[src/rtl/tb_pkg.sv]
// Shared definitions for the execute stage: opcodes, writeback entry, core state.
package tb_pkg;

    localparam logic [3:0] NOP   = 4'h0;
    localparam logic [3:0] PLUS  = 4'h1;
    localparam logic [3:0] MINUS = 4'h2;
    localparam logic [3:0] RIGHT = 4'h3;
    localparam logic [3:0] LEFT  = 4'h4;
    localparam logic [3:0] BRZ   = 4'h5;
    localparam logic [3:0] HALT  = 4'hF;

    typedef struct packed {
        logic [15:0] tag;
        logic [15:0] val;
    } wb_entry_t;

    typedef enum logic [0:0] {RUN, HALTED} state_t;

endpackage

[src/rtl/execute_wb_fifo.sv]
// Writeback FIFO with a combinational youngest-match lookup used for operand forwarding.
module wb_fifo
    import tb_pkg::*;
#(
    parameter int unsigned DEPTH = 2
) (
    input  logic                     clk,
    input  logic                     rst,
    input  logic                     push,
    input  wb_entry_t                push_data,
    input  logic                     pop,
    output wb_entry_t                head,
    output logic [$clog2(DEPTH):0]   count,
    input  logic [15:0]              lookup_tag,
    output logic                     lookup_hit,
    output logic [15:0]              lookup_val
);

    localparam int unsigned AW = $clog2(DEPTH);
    localparam int unsigned CW = AW + 1;

    wb_entry_t         mem_q [DEPTH];
    logic [AW-1:0]     rd_ptr_q;
    logic [AW-1:0]     wr_ptr_q;
    logic [CW-1:0]     count_q;
    logic [AW-1:0]     idx;

    // Pointer and occupancy bookkeeping; pointers wrap naturally (DEPTH is a power of two).
    always_ff @(posedge clk) begin
        if (rst) begin
            rd_ptr_q <= '0;
            wr_ptr_q <= '0;
            count_q  <= '0;
        end else begin
            if (push) wr_ptr_q <= wr_ptr_q + 1'b1;
            if (pop)  rd_ptr_q <= rd_ptr_q + 1'b1;
            unique case ({push, pop})
                2'b10:   count_q <= count_q + 1'b1;
                2'b01:   count_q <= count_q - 1'b1;
                default: count_q <= count_q;
            endcase
        end
    end

    // Entry storage; contents are only observed while counted as valid.
    always_ff @(posedge clk) begin
        if (push) mem_q[wr_ptr_q] <= push_data;
    end

    // Head is zeroed when empty so reset leaves wb_tag/wb_val at zero.
    always_comb begin
        head = (count_q != '0) ? mem_q[rd_ptr_q] : '0;
    end

    // Scan oldest to youngest so the youngest matching entry wins.
    always_comb begin
        lookup_hit = 1'b0;
        lookup_val = '0;
        idx        = rd_ptr_q;
        for (int unsigned i = 0; i < DEPTH; i++) begin
            idx = rd_ptr_q + AW'(i);
            if (CW'(i) < count_q && mem_q[idx].tag == lookup_tag) begin
                lookup_hit = 1'b1;
                lookup_val = mem_q[idx].val;
            end
        end
    end

    assign count = count_q;

endmodule

[src/rtl/execute.sv]
// Execute/retire stage: applies cell ops via a forwarding writeback buffer,
// moves the pointer, resolves branches and halts the core.
module execute
    import tb_pkg::*;
#(
    parameter int unsigned NCORES   = 4,
    parameter int unsigned CORE_ID  = 0,
    parameter int unsigned WB_DEPTH = 2
) (
    input  logic                        clk,
    input  logic                        rst,
    input  logic                        in_valid,
    input  logic [15:0]                 ins,
    input  logic [15:0]                 ptr,
    input  logic [15:0]                 val,
    input  logic                        stall,
    output logic                        in_ready,
    output logic                        wb_req,
    output logic [$clog2(NCORES)-1:0]   wb_core,
    output logic [15:0]                 wb_tag,
    output logic [15:0]                 wb_val,
    input  logic                        wb_gnt,
    output logic                        redirect_valid,
    output logic [11:0]                 redirect_pc,
    output logic [15:0]                 ptr_out,
    output logic                        retire,
    output logic                        halted
);

    localparam int unsigned CIDW = $clog2(NCORES);
    localparam int unsigned CNTW = $clog2(WB_DEPTH) + 1;

    state_t          state_q, state_d;
    logic [15:0]     ptr_out_q;
    logic            retire_q;
    logic            redirect_valid_q;
    logic [11:0]     redirect_pc_q;

    logic [3:0]      opcode;
    logic            accept;
    logic            push;
    logic            pop;
    wb_entry_t       push_data;
    wb_entry_t       head;
    logic [CNTW-1:0] count;
    logic            fwd_hit;
    logic [15:0]     fwd_val;
    logic [15:0]     eval;

    wb_fifo #(
        .DEPTH (WB_DEPTH)
    ) u_wb_fifo (
        .clk        (clk),
        .rst        (rst),
        .push       (push),
        .push_data  (push_data),
        .pop        (pop),
        .head       (head),
        .count      (count),
        .lookup_tag (ptr),
        .lookup_hit (fwd_hit),
        .lookup_val (fwd_val)
    );

    // Accept/forward/push decode; ready deliberately ignores same-cycle pops.
    always_comb begin
        opcode    = ins[15:12];
        in_ready  = !rst && (state_q == RUN) && (count < CNTW'(WB_DEPTH));
        accept    = in_valid && !stall && in_ready;
        eval      = fwd_hit ? fwd_val : val;
        push      = accept && (opcode == PLUS || opcode == MINUS);
        push_data = '{tag: ptr, val: (opcode == PLUS) ? eval + 16'd1 : eval - 16'd1};
        pop       = (count != '0) && wb_gnt;
    end

    // Next-state: HALTED is sticky until reset.
    always_comb begin
        state_d = state_q;
        if (accept && opcode == HALT) state_d = HALTED;
    end

    // Architectural registers and one-cycle retire/redirect pulses.
    always_ff @(posedge clk) begin
        if (rst) begin
            state_q          <= RUN;
            ptr_out_q        <= '0;
            retire_q         <= 1'b0;
            redirect_valid_q <= 1'b0;
            redirect_pc_q    <= '0;
        end else begin
            state_q          <= state_d;
            retire_q         <= accept;
            redirect_valid_q <= accept && (opcode == BRZ) && (eval == 16'd0);
            if (accept && opcode == BRZ && eval == 16'd0) redirect_pc_q <= ins[11:0];
            if (accept && opcode == RIGHT) ptr_out_q <= ptr_out_q + 16'd1;
            if (accept && opcode == LEFT)  ptr_out_q <= ptr_out_q - 16'd1;
        end
    end

    assign wb_req         = (count != '0);
    assign wb_core        = CIDW'(CORE_ID);
    assign wb_tag         = head.tag;
    assign wb_val         = head.val;
    assign redirect_valid = redirect_valid_q;
    assign redirect_pc    = redirect_pc_q;
    assign ptr_out        = ptr_out_q;
    assign retire         = retire_q;
    assign halted         = (state_q == HALTED);

endmodule

[config.mk]
export PLATFORM = ihp-sg13g2
export DESIGN_NAME = execute
export DESIGN_NICKNAME = d
export VERILOG_FILES = /design/src/rtl/tb_pkg.sv /design/src/rtl/execute_wb_fifo.sv /design/src/rtl/execute.sv
export SDC_FILE = /design/constraint.sdc
export NUM_CORES = 1
export LEC_CHECK = 0
export BUFFER_PORTS_ARGS = -buffer_cell sg13g2_buf_1
export CORE_UTILIZATION = 54
export CTS_BUF_LIST = sg13g2_buf_4 sg13g2_buf_8
export CTS_CLUSTER_DIAMETER = 60
export DETAILED_ROUTE_END_ITERATION = 16
export PLACE_DENSITY_LB_ADDON = 0.08
export SYNTH_ARGS = -nofsm -noshare
export SYNTH_HDL_FRONTEND = slang
export SYNTH_SLANG_ARGS = --single-unit
[constraint.sdc]
create_clock -name clk -period 2.6 [get_ports clk]
set_input_delay 0.39 -clock clk [delete_from_list [all_inputs] [get_ports clk]]
set_output_delay 0.39 -clock clk [all_outputs]
set_load 0.01 [all_outputs]
# After elaboration in Yosys (flattened, before gate mapping)
# Memories as Yosys holds them, arrays and structs flattened. A register that Yosys moved wholly into a read port is not among the register bits.
# Cells that the tools add are included.
[word_totals]
ff_bits = 35
ram_bits = 64
inputBits = 53
out_inout_bits = 67
wordCells = 65
n_memories = 1
[memory_table]
columns = ["name", "words", "width", "rd", "rd_clocked_by_memory_dff", "write_ports", "line_no", "text"]
rows = [
  ["u_wb_fifo.mem_q", 2, 32, 2, 1, 1, "execute_wb_fifo.sv:22", "wb_entry_t mem_q [DEPTH];"],
]
[classes]
addsub = 8
magnitude_cmp = 3
n_eq_ne = 10
mux = 14
n_bitwise = 1
n_reduce_logical = 20
[ops]
columns = ["operator", "count"]
rows = [
  ["2-to-1 mux 16 bit", 6],
  ["adder 16 x 1 -> 16 bit (second input constant)", 2],
  ["== test 16 bit", 2],
  ["2-to-1 mux 32 bit", 1],
  ["subtractor 16 x 1 -> 16 bit (second input constant)", 2],
  ["zero test 16 bit", 1],
  ["logical AND 1 bit", 13],
  ["== test 4 x 2 -> 1 bit (second input constant)", 2],
  ["== test 4 x 3 -> 1 bit (second input constant)", 2],
  ["2-to-1 mux 1 bit", 6],
  ["nonzero test 2 bit", 3],
  ["== test 4 x 1 -> 1 bit (second input constant)", 1],
  ["== test 4 bit (second input constant)", 1],
  ["< comparator 1 x 2 -> 1 bit (first input constant)", 2],
  ["one-hot mux 2 bit (2 select lines)", 1],
  ["adder 1 bit (second input constant)", 2],
  ["adder 2 x 1 -> 2 bit (second input constant)", 1],
  ["== test 2 x 1 -> 1 bit (second input constant)", 1],
  ["== test 2 bit (second input constant)", 1],
  ["zero test 1 bit", 2],
  ["< comparator 2 bit (second input constant)", 1],
  ["subtractor 2 x 1 -> 2 bit (second input constant)", 1],
  ["logical OR 1 bit", 1],
  ["NOT 1 bit", 1],
]

# Depth between registers and ports, before layout
# Gate-level depths: netlist of run 1.
# An unclocked memory read counts as a cell.
[depth]
ltp_word = 8
ltp_mapped = 18
mapped_depth_nobuf = 12

# Hierarchy
# From an unflattened synthesis of run 1, not the netlist that was laid out.
[unflattened]
hier_cells = 706
hier_area_um2 = 11942.0
[modules_own_cells]
columns = ["module", "n_inst", "cells_per_inst", "area_per_inst_um2", "seq_area_each_um2"]
rows = [
  ["wb_fifo", 1, 369, 7293.9, 3380.2],
  ["execute", 1, 337, 4648.2, 1518.7],
]

# Worst setup path after synthesis of run 1
# No wires, ideal clock.
[synth_timing]
path_type = "reg2reg"
startpoint = "reg (tool-made name)"
endpoint = "reg redirect_pc_q[0], in the netlist redirect_pc[0]"
setup_ns = 0.126
arrival_ns = 2.254
required_time_ns = 2.474
slack_ns = 0.220
stages_incl_launch_ff = 18
synth_period_minus_slack_ns = 2.380
cell_sequence = "dfrbpq_1 buf_16 mux2_2 xnor2_1 nand4_1 nor4_2 nand2_2 buf_4 mux2_1 mux2_1 buf_8 nor2_2 nand3_1 or4_1 buf_1 buf_2 nand2_1 a21oi_1"
[synth_lines]
columns = ["element", "line_no", "text"]
rows = [
  ["to (signal assigned)", "execute.sv:94", "if (accept && opcode == BRZ && eval == 16'd0) redirect_pc_q <= ins[11:0];"],
  ["to (decl)", "execute.sv:37", "logic [11:0] redirect_pc_q;"],
]

==> metrics.txt, run 1 <==
# TYPE chip_impl_metric gauge
chip_impl_metric{name="dpl_cell_area",unit="µm²"} 14700
chip_impl_metric{name="finalSetupViolations",unit=""} 1
chip_impl_metric{name="complex_gate_fraction_of_the_synthesized_area",unit="%"} 9.93
chip_impl_metric{name="drt_pass1_iterations",unit=""} 5
chip_impl_metric{name="fill_cells",unit=""} 1193
chip_impl_info{name="worst_setup_path_start_kind",value="flop"} 1
chip_impl_metric{name="die_wd",unit="µm"} 189
chip_impl_metric{name="max_slew.worst_pin.slew",unit="ns"} 0.388
chip_impl_metric{name="total_of_max_cap_violations",unit=""} 0
chip_impl_metric{name="via_count_of_the_first_global_routing_pass",unit=""} 6710
chip_impl_metric{name="core_area",unit="µm²"} 23200
chip_impl_metric{name="cts.htree.levels",unit=""} 4
chip_impl_info{name="ctsRootBufferMaster",value="sg13g2_buf_8"} 1
chip_impl_metric{name="die_height",unit="µm"} 189
chip_impl_metric{name="synth.yosys.seq_area_share",unit="%"} 38.2
chip_impl_info{name="critical_path.endpoint_type",value="flop"} 1
chip_impl_metric{name="synth.cell_area",unit="µm²"} 12800
chip_impl_info{name="synth_top_flop_cell",value="sg13g2_dfrbpq_1"} 1
chip_impl_metric{name="initial_utilization",unit="%"} 55.2
chip_impl_info{name="hold_path.class",value="reg -> reg"} 1
chip_impl_metric{name="metal3WireLength",unit="µm"} 12000
chip_impl_metric{name="remaining_drc_errors",unit=""} 0
chip_impl_metric{name="max-vdd-ir-drop",unit="mV"} 5.41
chip_impl_metric{name="number_of_port_buffers",unit=""} 117
chip_impl_metric{name="tritoncts_num_sinks",unit=""} 100
chip_impl_info{name="layout_commonest_cell",value="sg13g2_buf_1"} 1
chip_impl_metric{name="grt_max_degree",unit=""} 17
chip_impl_info{name="run_status",value="finished with violations"} 1
chip_impl_metric{name="vias",unit=""} 6387
chip_impl_metric{name="timing.critical_path.required",unit="ns"} 2.72
chip_impl_info{name="tritoncts",value="built"} 1
chip_impl_metric{name="timing.final.max_slew_violations",unit=""} 0
chip_impl_metric{name="finalSetupTns",unit="ns"} -0.0192
chip_impl_metric{name="worst_ep_arrival",unit="ns"} 2.74
chip_impl_metric{name="finalCriticalPeriod",unit="ns"} 2.62
chip_impl_metric{name="slew-limit-headroom",unit="%"} 84.5
chip_impl_metric{name="wirelength",unit="µm"} 26500
chip_impl_metric{name="finalCritPeriodShare",unit="%"} 101
chip_impl_info{name="commonest_non_fill_non_tap_cells_in_the_layout",value="225 x sg13g2_buf_1, 100 x sg13g2_tiehi, 99 x sg13g2_dfrbpq_1, 98 x sg13g2_mux2_1, 80 x sg13g2_nand2_1"} 1
chip_impl_metric{name="insertion_delay",unit="ns"} 0.24
chip_impl_metric{name="synthDistinctLibCells",unit=""} 40
chip_impl_info{name="synth_comb_area_leader",value="simple AND/OR/NAND/NOR gates"} 1
chip_impl_metric{name="drt_first_iter_violations",unit=""} 258
chip_impl_info{name="path_common_cell",value="sg13g2_buf_8"} 1
chip_impl_info{name="synth_area_leaders",value="sg13g2_dfrbpq_1 38%, sg13g2_mux2_1 14%, sg13g2_xnor2_1 6.3%"} 1
chip_impl_info{name="violated_checks",value="max-fanout violations, negative setup slack"} 1
chip_impl_metric{name="setup_slack",unit="ns"} -0.0192
chip_impl_metric{name="timing.hold.worst_path_depth",unit=""} 2
chip_impl_info{name="criticalPathCategory",value="reg -> reg"} 1
chip_impl_metric{name="final_layout_size_suffix_gt1_share",unit="%"} 9.75
chip_impl_metric{name="clkSlewWorstSetupHoldPaths",unit="ns"} 0.04
chip_impl_metric{name="yosys-mux-area-fraction",unit="%"} 15.4
chip_impl_metric{name="synthCells",unit=""} 816
chip_impl_metric{name="dpl.cell_count",unit=""} 1080
chip_impl_info{name="cell_accounting_for_the_most_synthesized_area",value="sg13g2_dfrbpq_1"} 1
chip_impl_metric{name="globalRoute.totalOverflow",unit=""} 0
chip_impl_metric{name="placement_rows",unit=""} 40
chip_impl_info{name="uppermost_layer_routed",value="Metal5"} 1
chip_impl_info{name="cp_slowest_cell",value="sg13g2_dfrbpq_2"} 1
chip_impl_metric{name="max_freq",unit="MHz"} 382
chip_impl_metric{name="dp_hpwl",unit="µm"} 21000
chip_impl_metric{name="metal4_length",unit="µm"} 627
chip_impl_metric{name="avgSynthCellArea",unit="µm²"} 15.7
chip_impl_metric{name="via_per_inst",unit=""} 5.61
chip_impl_metric{name="global_route.usage.total",unit="%"} 9.89
chip_impl_metric{name="total_power_after_layout",unit="mW"} 3.63
chip_impl_metric{name="synth_xor_area_share",unit="%"} 7.36
chip_impl_metric{name="globalplace.congestion",unit=""} 0.546
chip_impl_metric{name="post-place-ws",unit="ns"} -0.0780
chip_impl_metric{name="critical_path.max_stage_delay",unit="ns"} 0.22
chip_impl_metric{name="max_fanout_violation_count",unit=""} 1
chip_impl_metric{name="grt_pass1_wl",unit="µm"} 41700
chip_impl_metric{name="finalInstanceArea",unit="µm²"} 15700
chip_impl_metric{name="die-area",unit="µm²"} 35700
chip_impl_metric{name="wirelength_metal2",unit="µm"} 13900
chip_impl_metric{name="powerDensity",unit="nW/µm²"} 231
chip_impl_metric{name="cts_buffers",unit=""} 17
chip_impl_metric{name="nets",unit=""} 1182
chip_impl_metric{name="yosysWarningCount",unit=""} 1
chip_impl_metric{name="areaGrowthSynthToFinish",unit="%"} 22.3
chip_impl_metric{name="ys_ff_latch",unit=""} 100
chip_impl_metric{name="synthSimpleGateAreaFrac",unit="%"} 23.2
chip_impl_metric{name="design.portCount",unit=""} 120
chip_impl_metric{name="final_hold_viol_count",unit=""} 0
chip_impl_info{name="crit_chain",value="buf_8, mux2_2, xnor2_1, nand4_1, buf_2, or4_1, buf_8, buf_8, o21ai_1, buf_1, buf_1, a221oi_1, nor3_2, a21oi_1, a21o_1, or2_1, buf_2, or4_1, nand4_1"} 1
chip_impl_metric{name="critical_path.max_fanout",unit=""} 8
chip_impl_metric{name="stdcell_count",unit=""} 1139
chip_impl_metric{name="max-clock-path-buffers",unit=""} 2
chip_impl_metric{name="power.static_leakage",unit="nW"} 547
chip_impl_metric{name="post_synth_top_area_share",unit="%"} 38.2
chip_impl_metric{name="antenna_left",unit=""} 0
chip_impl_metric{name="tapCellCount",unit=""} 0
chip_impl_metric{name="grt_antenna_before_repair",unit=""} 0
chip_impl_metric{name="final.setup_skew",unit="ns"} 0.00614
chip_impl_metric{name="worstRegToRegCells",unit=""} 19
chip_impl_metric{name="insertedDiodeCount",unit=""} 0
chip_impl_info{name="rsz_0062_raised_after_global_routing",value="true"} 1
chip_impl_metric{name="post_drt_wl_per_cell",unit="µm"} 23.2
-- logic make-up after synthesis --
logic type	after synthesis
and+or+nand+nor	331
AOI/OAI and AO/OA	129
muxes	106
DFF	100
buffers and inverters	83
xor gates and xnor gates	65
other	2
-- sequential cells by signal, summed over array words and instances (netlist names), named ones only --
register	cells
redirect_pc	12
retire	1
u_wb_fifo.count	2
ptr_out	16
u_wb_fifo.mem_q	64
halted	1
u_wb_fifo.wr_ptr_q	1
u_wb_fifo.rd_ptr_q	1
redirect_valid	1
-- layout make-up --
type                    count  area [µm²]  share of cell area (%)
flip-flops and latches    100        4900                    31.3
repair buffers            264        2170                    13.8
clock inverters            12        65.3                   0.417
clock buffers              17         401                    2.56
multi-input cells         631        7320                    46.7
inverters                  13        70.8                   0.452
tie cells                 102         740                    4.72
-- per-layer routing --
metal,vias to the layer above,global-route usage [%]
Metal5,-,0
Metal4,5,0
Metal3,114,16.2
Metal2,2838,24.2
Metal1,3430,-
-- cell usage after synthesis (3+ instances only) --
cell type	number
sg13g2_nand3_1	22
sg13g2_o21ai_1	48
sg13g2_dfrbpq_1	100
sg13g2_nor3_1	24
sg13g2_or2_1	5
sg13g2_nor2b_1	8
sg13g2_nor2_1	61
sg13g2_mux2_1	101
sg13g2_buf_2	6
sg13g2_a21oi_1	48
sg13g2_or4_1	5
sg13g2_and2_1	37
sg13g2_or3_1	5
sg13g2_buf_8	4
sg13g2_nand2b_1	13
sg13g2_nor4_1	7
sg13g2_inv_1	13
sg13g2_nand3b_1	6
sg13g2_buf_1	56
sg13g2_xor2_1	9
sg13g2_mux2_2	3
sg13g2_a21o_1	12
sg13g2_xnor2_1	56
sg13g2_and3_1	12
sg13g2_nor4_2	4
sg13g2_a221oi_1	4
sg13g2_nand2_1	95
sg13g2_nand4_1	16
sg13g2_and4_1	5
sg13g2_a22oi_1	15
-- worst max-delay path, delay by kind of cell (launching register included) --
kind / cells / cell delay (ns)
and+or+nand+nor: 6 / 0.87
buffers and inverters: 7 / 0.66
AOI/OAI and AO/OA: 4 / 0.48
DFF: 1 / 0.22
muxes: 1 / 0.18
xor gates and xnor gates: 1 / 0.09
-- worst paths after layout --
check / end / slack [ns] / from
setup / recovery: u_wb_fifo.mem_q[0][11] / -0.02 / flop
hold / removal: u_wb_fifo.mem_q[1][4] / 0.30 / u_wb_fifo.mem_q[1][4]
setup reg to reg: u_wb_fifo.mem_q[0][11] / -0.02 / flop
hold reg to reg: u_wb_fifo.mem_q[1][4] / 0.30 / u_wb_fifo.mem_q[1][4]
-- what timing repair did --
action                                  CTS  global route
resized for setup                         5            56
hold buffers                              0             0
setup buffers                             3            27
pin swaps                                 4            55
endpoints found under the setup margin   28            33
hold endpoints to repair                  0             0
-- stage by stage --
step	hold slack [ns]	utilization, %
6_report	0.298	67.5
5_1_grt	0.302	67.5
4_1_cts	0.296	65.5
3_5_place_dp	0.286	63.2
3_3_place_gp	0.281	63.2
2_1_floorplan	0.269	-
-- report_power, final --
| part | switching, mW | total (mW) | internal [mW] |
|---|---|---|---|
| combinational | 0.224 | 0.432 | 0.208 |
| sequential | 0.0667 | 2.30 | 2.24 |
| clock | 0.400 | 0.892 | 0.491 |
| total | 0.691 | 3.63 | 2.94 |
Note: power is estimated with default switching activity, not from simulation.
==> run 2, diff against run 1 <==
--- a/config.mk
+++ b/config.mk
@@ -6,11 +6,13 @@
 export NUM_CORES = 1
 export LEC_CHECK = 0
 export BUFFER_PORTS_ARGS = -buffer_cell sg13g2_buf_1
+export CORE_MARGIN = 24
 export CORE_UTILIZATION = 54
 export CTS_BUF_LIST = sg13g2_buf_4 sg13g2_buf_8
 export CTS_CLUSTER_DIAMETER = 60
 export DETAILED_ROUTE_END_ITERATION = 16
 export PLACE_DENSITY_LB_ADDON = 0.08
+export SETUP_SLACK_MARGIN = 0.1
 export SYNTH_ARGS = -nofsm -noshare
 export SYNTH_HDL_FRONTEND = slang
 export SYNTH_SLANG_ARGS = --single-unit
==> constraint.sdc (replaced) <==
create_clock -name clk -period 2.3 [get_ports clk]
set_input_delay 0.345 -clock clk [delete_from_list [all_inputs] [get_ports clk]]
set_output_delay 0.345 -clock clk [all_outputs]
set_load 0.01 [all_outputs]
==> metrics.txt, run 2 (synthesis gave the netlist of run 1 again) <==
# TYPE chip_impl_metric gauge
chip_impl_info{name="run_status",value="finished with violations"} 1
chip_impl_info{name="violated_checks",value="max-fanout violations, negative setup slack"} 1
chip_impl_metric{name="grt_max_degree",unit=""} 17
chip_impl_metric{name="finalInstanceArea",unit="µm²"} 16600
chip_impl_metric{name="die_wd",unit="µm"} 202
chip_impl_info{name="ctsRootBufferMaster",value="sg13g2_buf_8"} 1
chip_impl_metric{name="via_count_of_the_first_global_routing_pass",unit=""} 6970
chip_impl_metric{name="total_of_max_cap_violations",unit=""} 0
chip_impl_info{name="layout_commonest_cell",value="sg13g2_buf_1"} 1
chip_impl_metric{name="power.static_leakage",unit="nW"} 492
chip_impl_info{name="cp_slowest_cell",value="sg13g2_dfrbpq_2"} 1
chip_impl_metric{name="critical_path.max_fanout",unit=""} 8
chip_impl_metric{name="antenna_left",unit=""} 0
chip_impl_info{name="crit_chain",value="buf_8, mux2_1, xnor2_1, nand4_1, buf_2, or4_1, buf_1, o21ai_1, and4_1, a221oi_1, a221oi_1, buf_2, nand4_1, nor2_2, mux2_1, nand3b_1"} 1
chip_impl_metric{name="post-place-ws",unit="ns"} -0.297
chip_impl_info{name="critical_path.endpoint_type",value="flop"} 1
chip_impl_metric{name="cts_buffers",unit=""} 17
chip_impl_metric{name="fill_cells",unit=""} 1178
chip_impl_info{name="endpoint_with_the_worst_hold_slack",value="redirect_pc[9]"} 1
chip_impl_metric{name="insertion_delay",unit="ns"} 0.24
chip_impl_metric{name="tapCellCount",unit=""} 0
chip_impl_metric{name="design.portCount",unit=""} 120
chip_impl_metric{name="finalSetupViolations",unit=""} 39
chip_impl_metric{name="core_area",unit="µm²"} 23200
chip_impl_metric{name="worst_ep_arrival",unit="ns"} 2.76
chip_impl_metric{name="critical_path.max_stage_delay",unit="ns"} 0.27
chip_impl_metric{name="metal4_length",unit="µm"} 896
chip_impl_metric{name="grt_antenna_before_repair",unit=""} 0
chip_impl_metric{name="worst_path_buf_inv",unit=""} 4
chip_impl_metric{name="register_cell_area_after_layout",unit="µm²"} 4900
chip_impl_info{name="worst_setup_path_start_kind",value="flop"} 1
chip_impl_metric{name="worstRegToRegCells",unit=""} 16
chip_impl_info{name="worst_hold_startpoint",value="ins[9]"} 1
chip_impl_info{name="rsz_0062_raised_after_global_routing",value="true"} 1
chip_impl_metric{name="die_height",unit="µm"} 202
chip_impl_info{name="hold_path.class",value="in -> reg"} 1
chip_impl_metric{name="globalRoute.totalOverflow",unit=""} 0
chip_impl_metric{name="largest_register_ff_count",unit=""} 64
chip_impl_info{name="criticalPathCategory",value="reg -> reg"} 1
chip_impl_metric{name="final_hold_viol_count",unit=""} 0
chip_impl_metric{name="final.setup_skew",unit="ns"} 0.00767
chip_impl_metric{name="metal3WireLength",unit="µm"} 13400
chip_impl_metric{name="initial_utilization",unit="%"} 55.2
chip_impl_metric{name="max-clock-path-buffers",unit=""} 2
chip_impl_metric{name="via_per_inst",unit=""} 5.45
chip_impl_metric{name="reg2reg_slack",unit="ns"} -0.34
chip_impl_metric{name="wirelength_metal2",unit="µm"} 14700
chip_impl_metric{name="setup_slack",unit="ns"} -0.335
chip_impl_info{name="tritoncts",value="built"} 1
chip_impl_metric{name="cts.htree.levels",unit=""} 4
chip_impl_info{name="commonest_non_fill_non_tap_cells_in_the_layout",value="347 x sg13g2_buf_1, 100 x sg13g2_tiehi, 99 x sg13g2_mux2_1, 98 x sg13g2_dfrbpq_1, 73 x sg13g2_nand2_1"} 1
chip_impl_metric{name="final_layout_size_suffix_gt1_share",unit="%"} 9.82
chip_impl_metric{name="globalplace.congestion",unit=""} 0.528
chip_impl_metric{name="remaining_drc_errors",unit=""} 0
chip_impl_metric{name="grt_pass1_wl",unit="µm"} 44900
chip_impl_metric{name="max_slew.worst_pin.slew",unit="ns"} 0.342
chip_impl_metric{name="placement_rows",unit=""} 40
chip_impl_metric{name="slew-limit-headroom",unit="%"} 86.3
chip_impl_metric{name="drt_pass1_iterations",unit=""} 4
chip_impl_metric{name="multi_input_area",unit="µm²"} 7390
chip_impl_info{name="regMostFlops",value="u_wb_fifo.mem_q"} 1
chip_impl_metric{name="vias",unit=""} 6889
chip_impl_metric{name="clkSlewWorstSetupHoldPaths",unit="ns"} 0.04
chip_impl_metric{name="areaGrowthSynthToFinish",unit="%"} 29.8
chip_impl_info{name="crit-reg2reg-capture",value="u_wb_fifo.mem_q[0][15]"} 1
chip_impl_metric{name="total_power_after_layout",unit="mW"} 4.20
chip_impl_metric{name="finalCriticalPeriod",unit="ns"} 2.64
chip_impl_metric{name="global_route.usage.total",unit="%"} 9.34
chip_impl_metric{name="die-area",unit="µm²"} 40800
chip_impl_metric{name="tritoncts_num_sinks",unit=""} 100
chip_impl_metric{name="timing.hold.worst_path_depth",unit=""} 3
chip_impl_metric{name="max-vdd-ir-drop",unit="mV"} 7.29
chip_impl_metric{name="max_freq",unit="MHz"} 379
chip_impl_metric{name="wirelength",unit="µm"} 29100
chip_impl_metric{name="post_drt_wl_per_cell",unit="µm"} 23.0
chip_impl_info{name="timing.critical_path.max_delay_family",value="simple AND/OR/NAND/NOR gates"} 1
chip_impl_metric{name="number_of_port_buffers",unit=""} 117
chip_impl_metric{name="timing.critical_path.required",unit="ns"} 2.42
chip_impl_metric{name="nets",unit=""} 1306
chip_impl_metric{name="powerDensity",unit="nW/µm²"} 252
chip_impl_metric{name="max_fanout_violation_count",unit=""} 1
chip_impl_metric{name="timing.final.max_slew_violations",unit=""} 0
chip_impl_metric{name="dpl_cell_area",unit="µm²"} 15600
chip_impl_metric{name="finalCritPeriodShare",unit="%"} 115
chip_impl_metric{name="drt_first_iter_violations",unit=""} 287
chip_impl_metric{name="insertedDiodeCount",unit=""} 0
chip_impl_metric{name="dp_hpwl",unit="µm"} 23300
==> run 2: changes by cell type in the layout (fill, tap and decap cells not counted), sizes merged <==
cell	change
buf	+124
==> run 2: repair_timing <==
| item | 4_1_cts | 5_1_grt |
|---|---|---|
| resized for setup | 30 | 24 |
| pin swaps | 32 | 46 |
| setup buffers | 17 | 21 |
| hold buffers | 0 | 0 |
| cloned | 0 | 0 |
| endpoints found under the setup margin | 41 | 55 |
==> run 2: power breakdown <==
group / total [mW] / internal [mW] / switching [mW]
logic: 0.580 / 0.289 / 0.291
clock network: 1.02 / 0.555 / 0.462
registers: 2.60 / 2.53 / 0.0700
==> run 2: per-layer routing <==
metal | share of wire, % | global-route usage, %
Metal5 | 0 | 0
Metal4 | 3.1 | 0.0637
Metal3 | 46 | 15.7
Metal2 | 51 | 22.3
==> run 2: worst max-delay path by stage <==
stage	from	endpoint	slack, ns	cells after the start
CTS	flop	u_wb_fifo.mem_q[1][15]	-0.25	17
detailed placement	flop	redirect_pc[8]	-0.30	15
global placement	flop	redirect_pc[2]	-0.24	15
finish	flop	u_wb_fifo.mem_q[0][15]	-0.34	16
floorplan	flop	u_wb_fifo.mem_q[0][15]	0.02	15
global route	flop	u_wb_fifo.mem_q[1][15]	-0.50	19
==> run 2: per-stage QoR <==
stage	util [%]	TNS, ns	hold WS [ns]	cells
floorplan	-	0	0.269	916
global placement	67.3	-6.29	0.281	1196
detailed placement	67.3	-7.53	0.286	1196
CTS	70.5	-7.15	0.240	1242
global route	71.6	-16.64	0.250	1263
finish	71.6	-9.36	0.276	1263
==> run 2: area by class of cell <==
class / instances / share of cell area [%]
sequential: 100 / 29.5
inverter: 13 / 0.425
clock inverter: 12 / 0.393
timing repair buffer: 388 / 18.5
tie: 102 / 4.45
clock buffer: 17 / 2.41
multi-input combinational: 631 / 44.4
==> run 2: worst min-delay path, cell delays in order <==
cell and delay, ns:
sg13g2_buf_1 0.06, sg13g2_nand2_2 0.04, sg13g2_a21oi_2 0.04
==> run 3, diff against run 2 <==
--- a/config.mk
+++ b/config.mk
@@ -6,8 +6,10 @@
 export NUM_CORES = 1
 export LEC_CHECK = 0
 export BUFFER_PORTS_ARGS = -buffer_cell sg13g2_buf_1
+export CELL_PAD_IN_SITES_DETAIL_PLACEMENT = 0
+export CELL_PAD_IN_SITES_GLOBAL_PLACEMENT = 1
 export CORE_MARGIN = 24
-export CORE_UTILIZATION = 54
+export CORE_UTILIZATION = 47
 export CTS_BUF_LIST = sg13g2_buf_4 sg13g2_buf_8
 export CTS_CLUSTER_DIAMETER = 60
 export DETAILED_ROUTE_END_ITERATION = 16
@@ -15,4 +17,5 @@
 export SETUP_SLACK_MARGIN = 0.1
 export SYNTH_ARGS = -nofsm -noshare
 export SYNTH_HDL_FRONTEND = slang
+export SYNTH_HIERARCHICAL = 1
 export SYNTH_SLANG_ARGS = --single-unit
==> constraint.sdc (replaced) <==
create_clock -name clk -period 2.8 [get_ports clk]
set_input_delay 0.42 -clock clk [delete_from_list [all_inputs] [get_ports clk]]
set_output_delay 0.42 -clock clk [all_outputs]
set_load 0.01 [all_outputs]
==> metrics.txt, run 3 <==
# TYPE chip_impl_metric gauge
chip_impl_metric{name="wirelength",unit="µm"} 25400
chip_impl_metric{name="placement_rows",unit=""} 41
chip_impl_metric{name="critical_path.max_fanout",unit=""} 8
chip_impl_metric{name="via_count_of_the_first_global_routing_pass",unit=""} 5837
chip_impl_metric{name="max-clock-path-buffers",unit=""} 2
chip_impl_info{name="cell_accounting_for_the_most_synthesized_area",value="sg13g2_dfrbpq_1"} 1
chip_impl_metric{name="finalSetupTns",unit="ns"} 0
chip_impl_metric{name="total_of_max_cap_violations",unit=""} 0
chip_impl_metric{name="max_freq",unit="MHz"} 368
chip_impl_metric{name="synthDistinctLibCells",unit=""} 34
chip_impl_metric{name="via_per_inst",unit=""} 5.49
chip_impl_metric{name="die_wd",unit="µm"} 207
chip_impl_info{name="synth_area_leaders",value="sg13g2_dfrbpq_1 41%, sg13g2_mux2_1 17%, sg13g2_xnor2_1 6.2%"} 1
chip_impl_metric{name="finalCriticalPeriod",unit="ns"} 2.72
chip_impl_info{name="regMostFlops",value="u_wb_fifo/mem_q"} 1
chip_impl_metric{name="largest_register_ff_count",unit=""} 64
chip_impl_info{name="run_status",value="finished with violations"} 1
chip_impl_metric{name="max_slew.worst_pin.slew",unit="ns"} 0.544
chip_impl_metric{name="synth.cell_area",unit="µm²"} 11900
chip_impl_metric{name="finalCritPeriodShare",unit="%"} 97.1
chip_impl_metric{name="global_route.usage.total",unit="%"} 7.99
chip_impl_metric{name="p_sw",unit="mW"} 0.799
chip_impl_metric{name="tapCellCount",unit=""} 0
chip_impl_metric{name="setup_slack",unit="ns"} 0.0803
chip_impl_metric{name="dp_hpwl",unit="µm"} 20200
chip_impl_info{name="layout_commonest_cell",value="sg13g2_buf_1"} 1
chip_impl_metric{name="slew-limit-headroom",unit="%"} 78.3
chip_impl_metric{name="areaGrowthSynthToFinish",unit="%"} 23.5
chip_impl_info{name="netlist_top_cells_count",value="112 x sg13g2_mux2_1, 100 x sg13g2_dfrbpq_1, 57 x sg13g2_nand2_1, 51 x sg13g2_xnor2_1, 47 x sg13g2_a21oi_1"} 1
chip_impl_metric{name="finalSetupViolations",unit=""} 0
chip_impl_metric{name="globalRoute.totalOverflow",unit=""} 0
chip_impl_metric{name="power.static_leakage",unit="nW"} 691
chip_impl_metric{name="critical_path.max_stage_delay",unit="ns"} 0.28
chip_impl_metric{name="design.portCount",unit=""} 120
chip_impl_metric{name="final_hold_viol_count",unit=""} 0
chip_impl_info{name="timing.critical_path.max_delay_family",value="simple AND/OR/NAND/NOR gates"} 1
chip_impl_metric{name="final_layout_size_suffix_gt1_share",unit="%"} 8.83
chip_impl_metric{name="synthCells",unit=""} 706
chip_impl_metric{name="post_drt_wl_per_cell",unit="µm"} 24.7
chip_impl_metric{name="timing.final.max_slew_violations",unit=""} 0
chip_impl_metric{name="dpl.cell_count",unit=""} 976
chip_impl_metric{name="yosysWarningCount",unit=""} 4
chip_impl_info{name="synth_top_flop_cell",value="sg13g2_dfrbpq_1"} 1
chip_impl_metric{name="synth.yosys.seq_area_share",unit="%"} 41.0
chip_impl_metric{name="drt_pass1_iterations",unit=""} 4
chip_impl_info{name="ctsRootBufferMaster",value="sg13g2_buf_8"} 1
chip_impl_info{name="rsz_0062_raised_after_global_routing",value="true"} 1
chip_impl_metric{name="clkSlewWorstSetupHoldPaths",unit="ns"} 0.03
chip_impl_metric{name="antenna_left",unit=""} 0
chip_impl_info{name="tritoncts",value="built"} 1
chip_impl_metric{name="core_area",unit="µm²"} 24700
chip_impl_info{name="violated_checks",value="max-fanout violations"} 1
chip_impl_metric{name="power_frac_comb",unit="%"} 18.8
chip_impl_metric{name="die-area",unit="µm²"} 43000
chip_impl_info{name="post-synth-top-count-cell",value="sg13g2_mux2_1"} 1
chip_impl_metric{name="max_fanout_violation_count",unit=""} 1
chip_impl_metric{name="ctsHoldBuffers",unit=""} 0
chip_impl_metric{name="insertedDiodeCount",unit=""} 0
chip_impl_metric{name="grt_max_degree",unit=""} 17
chip_impl_metric{name="cts.htree.levels",unit=""} 4
chip_impl_metric{name="post-place-ws",unit="ns"} -0.108
chip_impl_metric{name="final.hold.worst_slack",unit="ns"} 0.298
chip_impl_metric{name="fill_cells",unit=""} 1351
chip_impl_metric{name="initial_utilization",unit="%"} 48.4
chip_impl_metric{name="multi_input_area",unit="µm²"} 6440
chip_impl_metric{name="grt_antenna_before_repair",unit=""} 0
chip_impl_metric{name="drt_first_iter_violations",unit=""} 237
chip_impl_info{name="commonest_non_fill_non_tap_cells_in_the_layout",value="210 x sg13g2_buf_1, 110 x sg13g2_mux2_1, 100 x sg13g2_tiehi, 98 x sg13g2_dfrbpq_1, 51 x sg13g2_xnor2_1"} 1
chip_impl_metric{name="p_int",unit="mW"} 2.91
chip_impl_metric{name="ys_ff_latch",unit=""} 100
chip_impl_info{name="worst_setup_path_start_kind",value="flop"} 1
chip_impl_metric{name="remaining_drc_errors",unit=""} 0
chip_impl_metric{name="globalplace.congestion",unit=""} 0.527
chip_impl_metric{name="max-vdd-ir-drop",unit="mV"} 2.67
chip_impl_metric{name="nets",unit=""} 1074
chip_impl_metric{name="final.setup_skew",unit="ns"} 0.00993
chip_impl_info{name="cp_slowest_cell",value="sg13g2_or4_1"} 1
chip_impl_metric{name="swShare",unit="%"} 21.6
chip_impl_metric{name="post_synth_top_area_share",unit="%"} 41.0
chip_impl_metric{name="grt_pass1_wl",unit="µm"} 39200
chip_impl_metric{name="worst_ep_arrival",unit="ns"} 2.84
chip_impl_metric{name="number_of_port_buffers",unit=""} 117
chip_impl_info{name="crit_chain",value="buf_8, mux2_1, xnor2_1, nand4_1, nor4_2, nand4_1, buf_2, mux2_2, buf_8, nand2_2, o21ai_1, buf_2, nor2_2, a21oi_2, or4_1, or2_1, o21ai_1, xor2_1, mux2_1"} 1
chip_impl_metric{name="vias",unit=""} 5662
chip_impl_metric{name="powerDensity",unit="nW/µm²"} 251
chip_impl_metric{name="avgSynthCellArea",unit="µm²"} 16.9
chip_impl_metric{name="insertion_delay",unit="ns"} 0.24
chip_impl_info{name="criticalPathCategory",value="reg -> reg"} 1
chip_impl_metric{name="seq_power_share",unit="%"} 58.6
chip_impl_info{name="hold_path.class",value="reg -> reg"} 1
chip_impl_metric{name="worst_path_buf_inv",unit=""} 4
chip_impl_metric{name="power.share.clock",unit="%"} 22.5
chip_impl_metric{name="stdcell_count",unit=""} 1031
chip_impl_info{name="critical_path.endpoint_type",value="flop"} 1
chip_impl_metric{name="register_cell_area_after_layout",unit="µm²"} 4900
chip_impl_metric{name="die_height",unit="µm"} 207
chip_impl_metric{name="tritoncts_num_sinks",unit=""} 100
chip_impl_metric{name="timing.critical_path.required",unit="ns"} 2.92
chip_impl_metric{name="cts_buffers",unit=""} 17
==> run 3: final cells by class <==
type                            instances  area share [%]
Multi-Input combinational cell        535            43.6
Inverter                               29            1.08
Clock buffer                           17            2.72
Clock inverter                         12           0.443
Timing Repair Buffer                  236            13.9
Sequential cell                       100            33.2
Tie cell                              102            5.02
==> run 3: power by group through the flow <==
stage	registers (mW)	clock network [mW]	logic (mW)
final	2.17	0.834	0.698
after global routing	2.18	0.904	0.777
after global placement	2.19	0	0.667
after floorplan	2.17	0	0.505
after CTS	2.17	0.851	0.691
after detailed placement	2.19	0	0.677
==> run 3: layer usage <==
metal / global-route usage, % / wire length (µm)
Metal2: 19.5 / 13500
Metal3: 13.1 / 11600
Metal4: 0 / 292
Metal5: 0 / 0
==> run 3: cell families (layout without fill, tap and decap cells) <==
kind of cell	after synthesis	count (layout)	synth area share (%)
and+or+nand+nor	262	262	20.3
muxes	112	112	17.0
DFF	100	100	41.0
AOI/OAI and AO/OA	93	93	7.26
xor gates and xnor gates	68	68	8.27
buffers and inverters	68	294	6.00
other	3	102	0.182
==> run 3: path summary, 6_finish.rpt <==
| kind | startpoint | end | slack (ns) | cells after the start |
|---|---|---|---|---|
| hold reg to reg | redirect_pc[7] | redirect_pc[7] | 0.30 | 2 |
| setup reg to reg | u_wb_fifo/rd_ptr_q | u_wb_fifo/mem_q[1][11] | 0.08 | 19 |
| setup / recovery | u_wb_fifo/rd_ptr_q | u_wb_fifo/mem_q[1][11] | 0.08 | 19 |
| hold / removal | redirect_pc[7] | redirect_pc[7] | 0.30 | 2 |
==> run 3: worst reg2reg max path: stages, from the launching register on <==
cell and delay [ns]:
sg13g2_dfrbpq_2 0.20, sg13g2_buf_8 0.09, sg13g2_mux2_1 0.16, sg13g2_xnor2_1 0.08, sg13g2_nand4_1 0.18, sg13g2_nor4_2 0.17
sg13g2_nand4_1 0.13, sg13g2_buf_2 0.12, sg13g2_mux2_2 0.17, sg13g2_buf_8 0.10, sg13g2_nand2_2 0.04, sg13g2_o21ai_1 0.07
sg13g2_buf_2 0.10, sg13g2_nor2_2 0.06, sg13g2_a21oi_2 0.08, sg13g2_or4_1 0.28, sg13g2_or2_1 0.16, sg13g2_o21ai_1 0.13
sg13g2_xor2_1 0.16, sg13g2_mux2_1 0.12
==> run 3: through the flow <==
stage	util (%)	instance area (µm²)	power, mW
after floorplan	-	12700	2.67
after global placement	55.6	13700	2.86
after detailed placement	55.6	13700	2.87
after CTS	58.3	14400	3.71
after global routing	59.7	14800	3.86
final	59.7	14800	3.70
==> run 3: repair_timing <==
action	CTS	global route
pin swaps	22	38
cloned	0	0
endpoints found under the setup margin	29	38
resized for setup	20	40
setup buffers	11	15
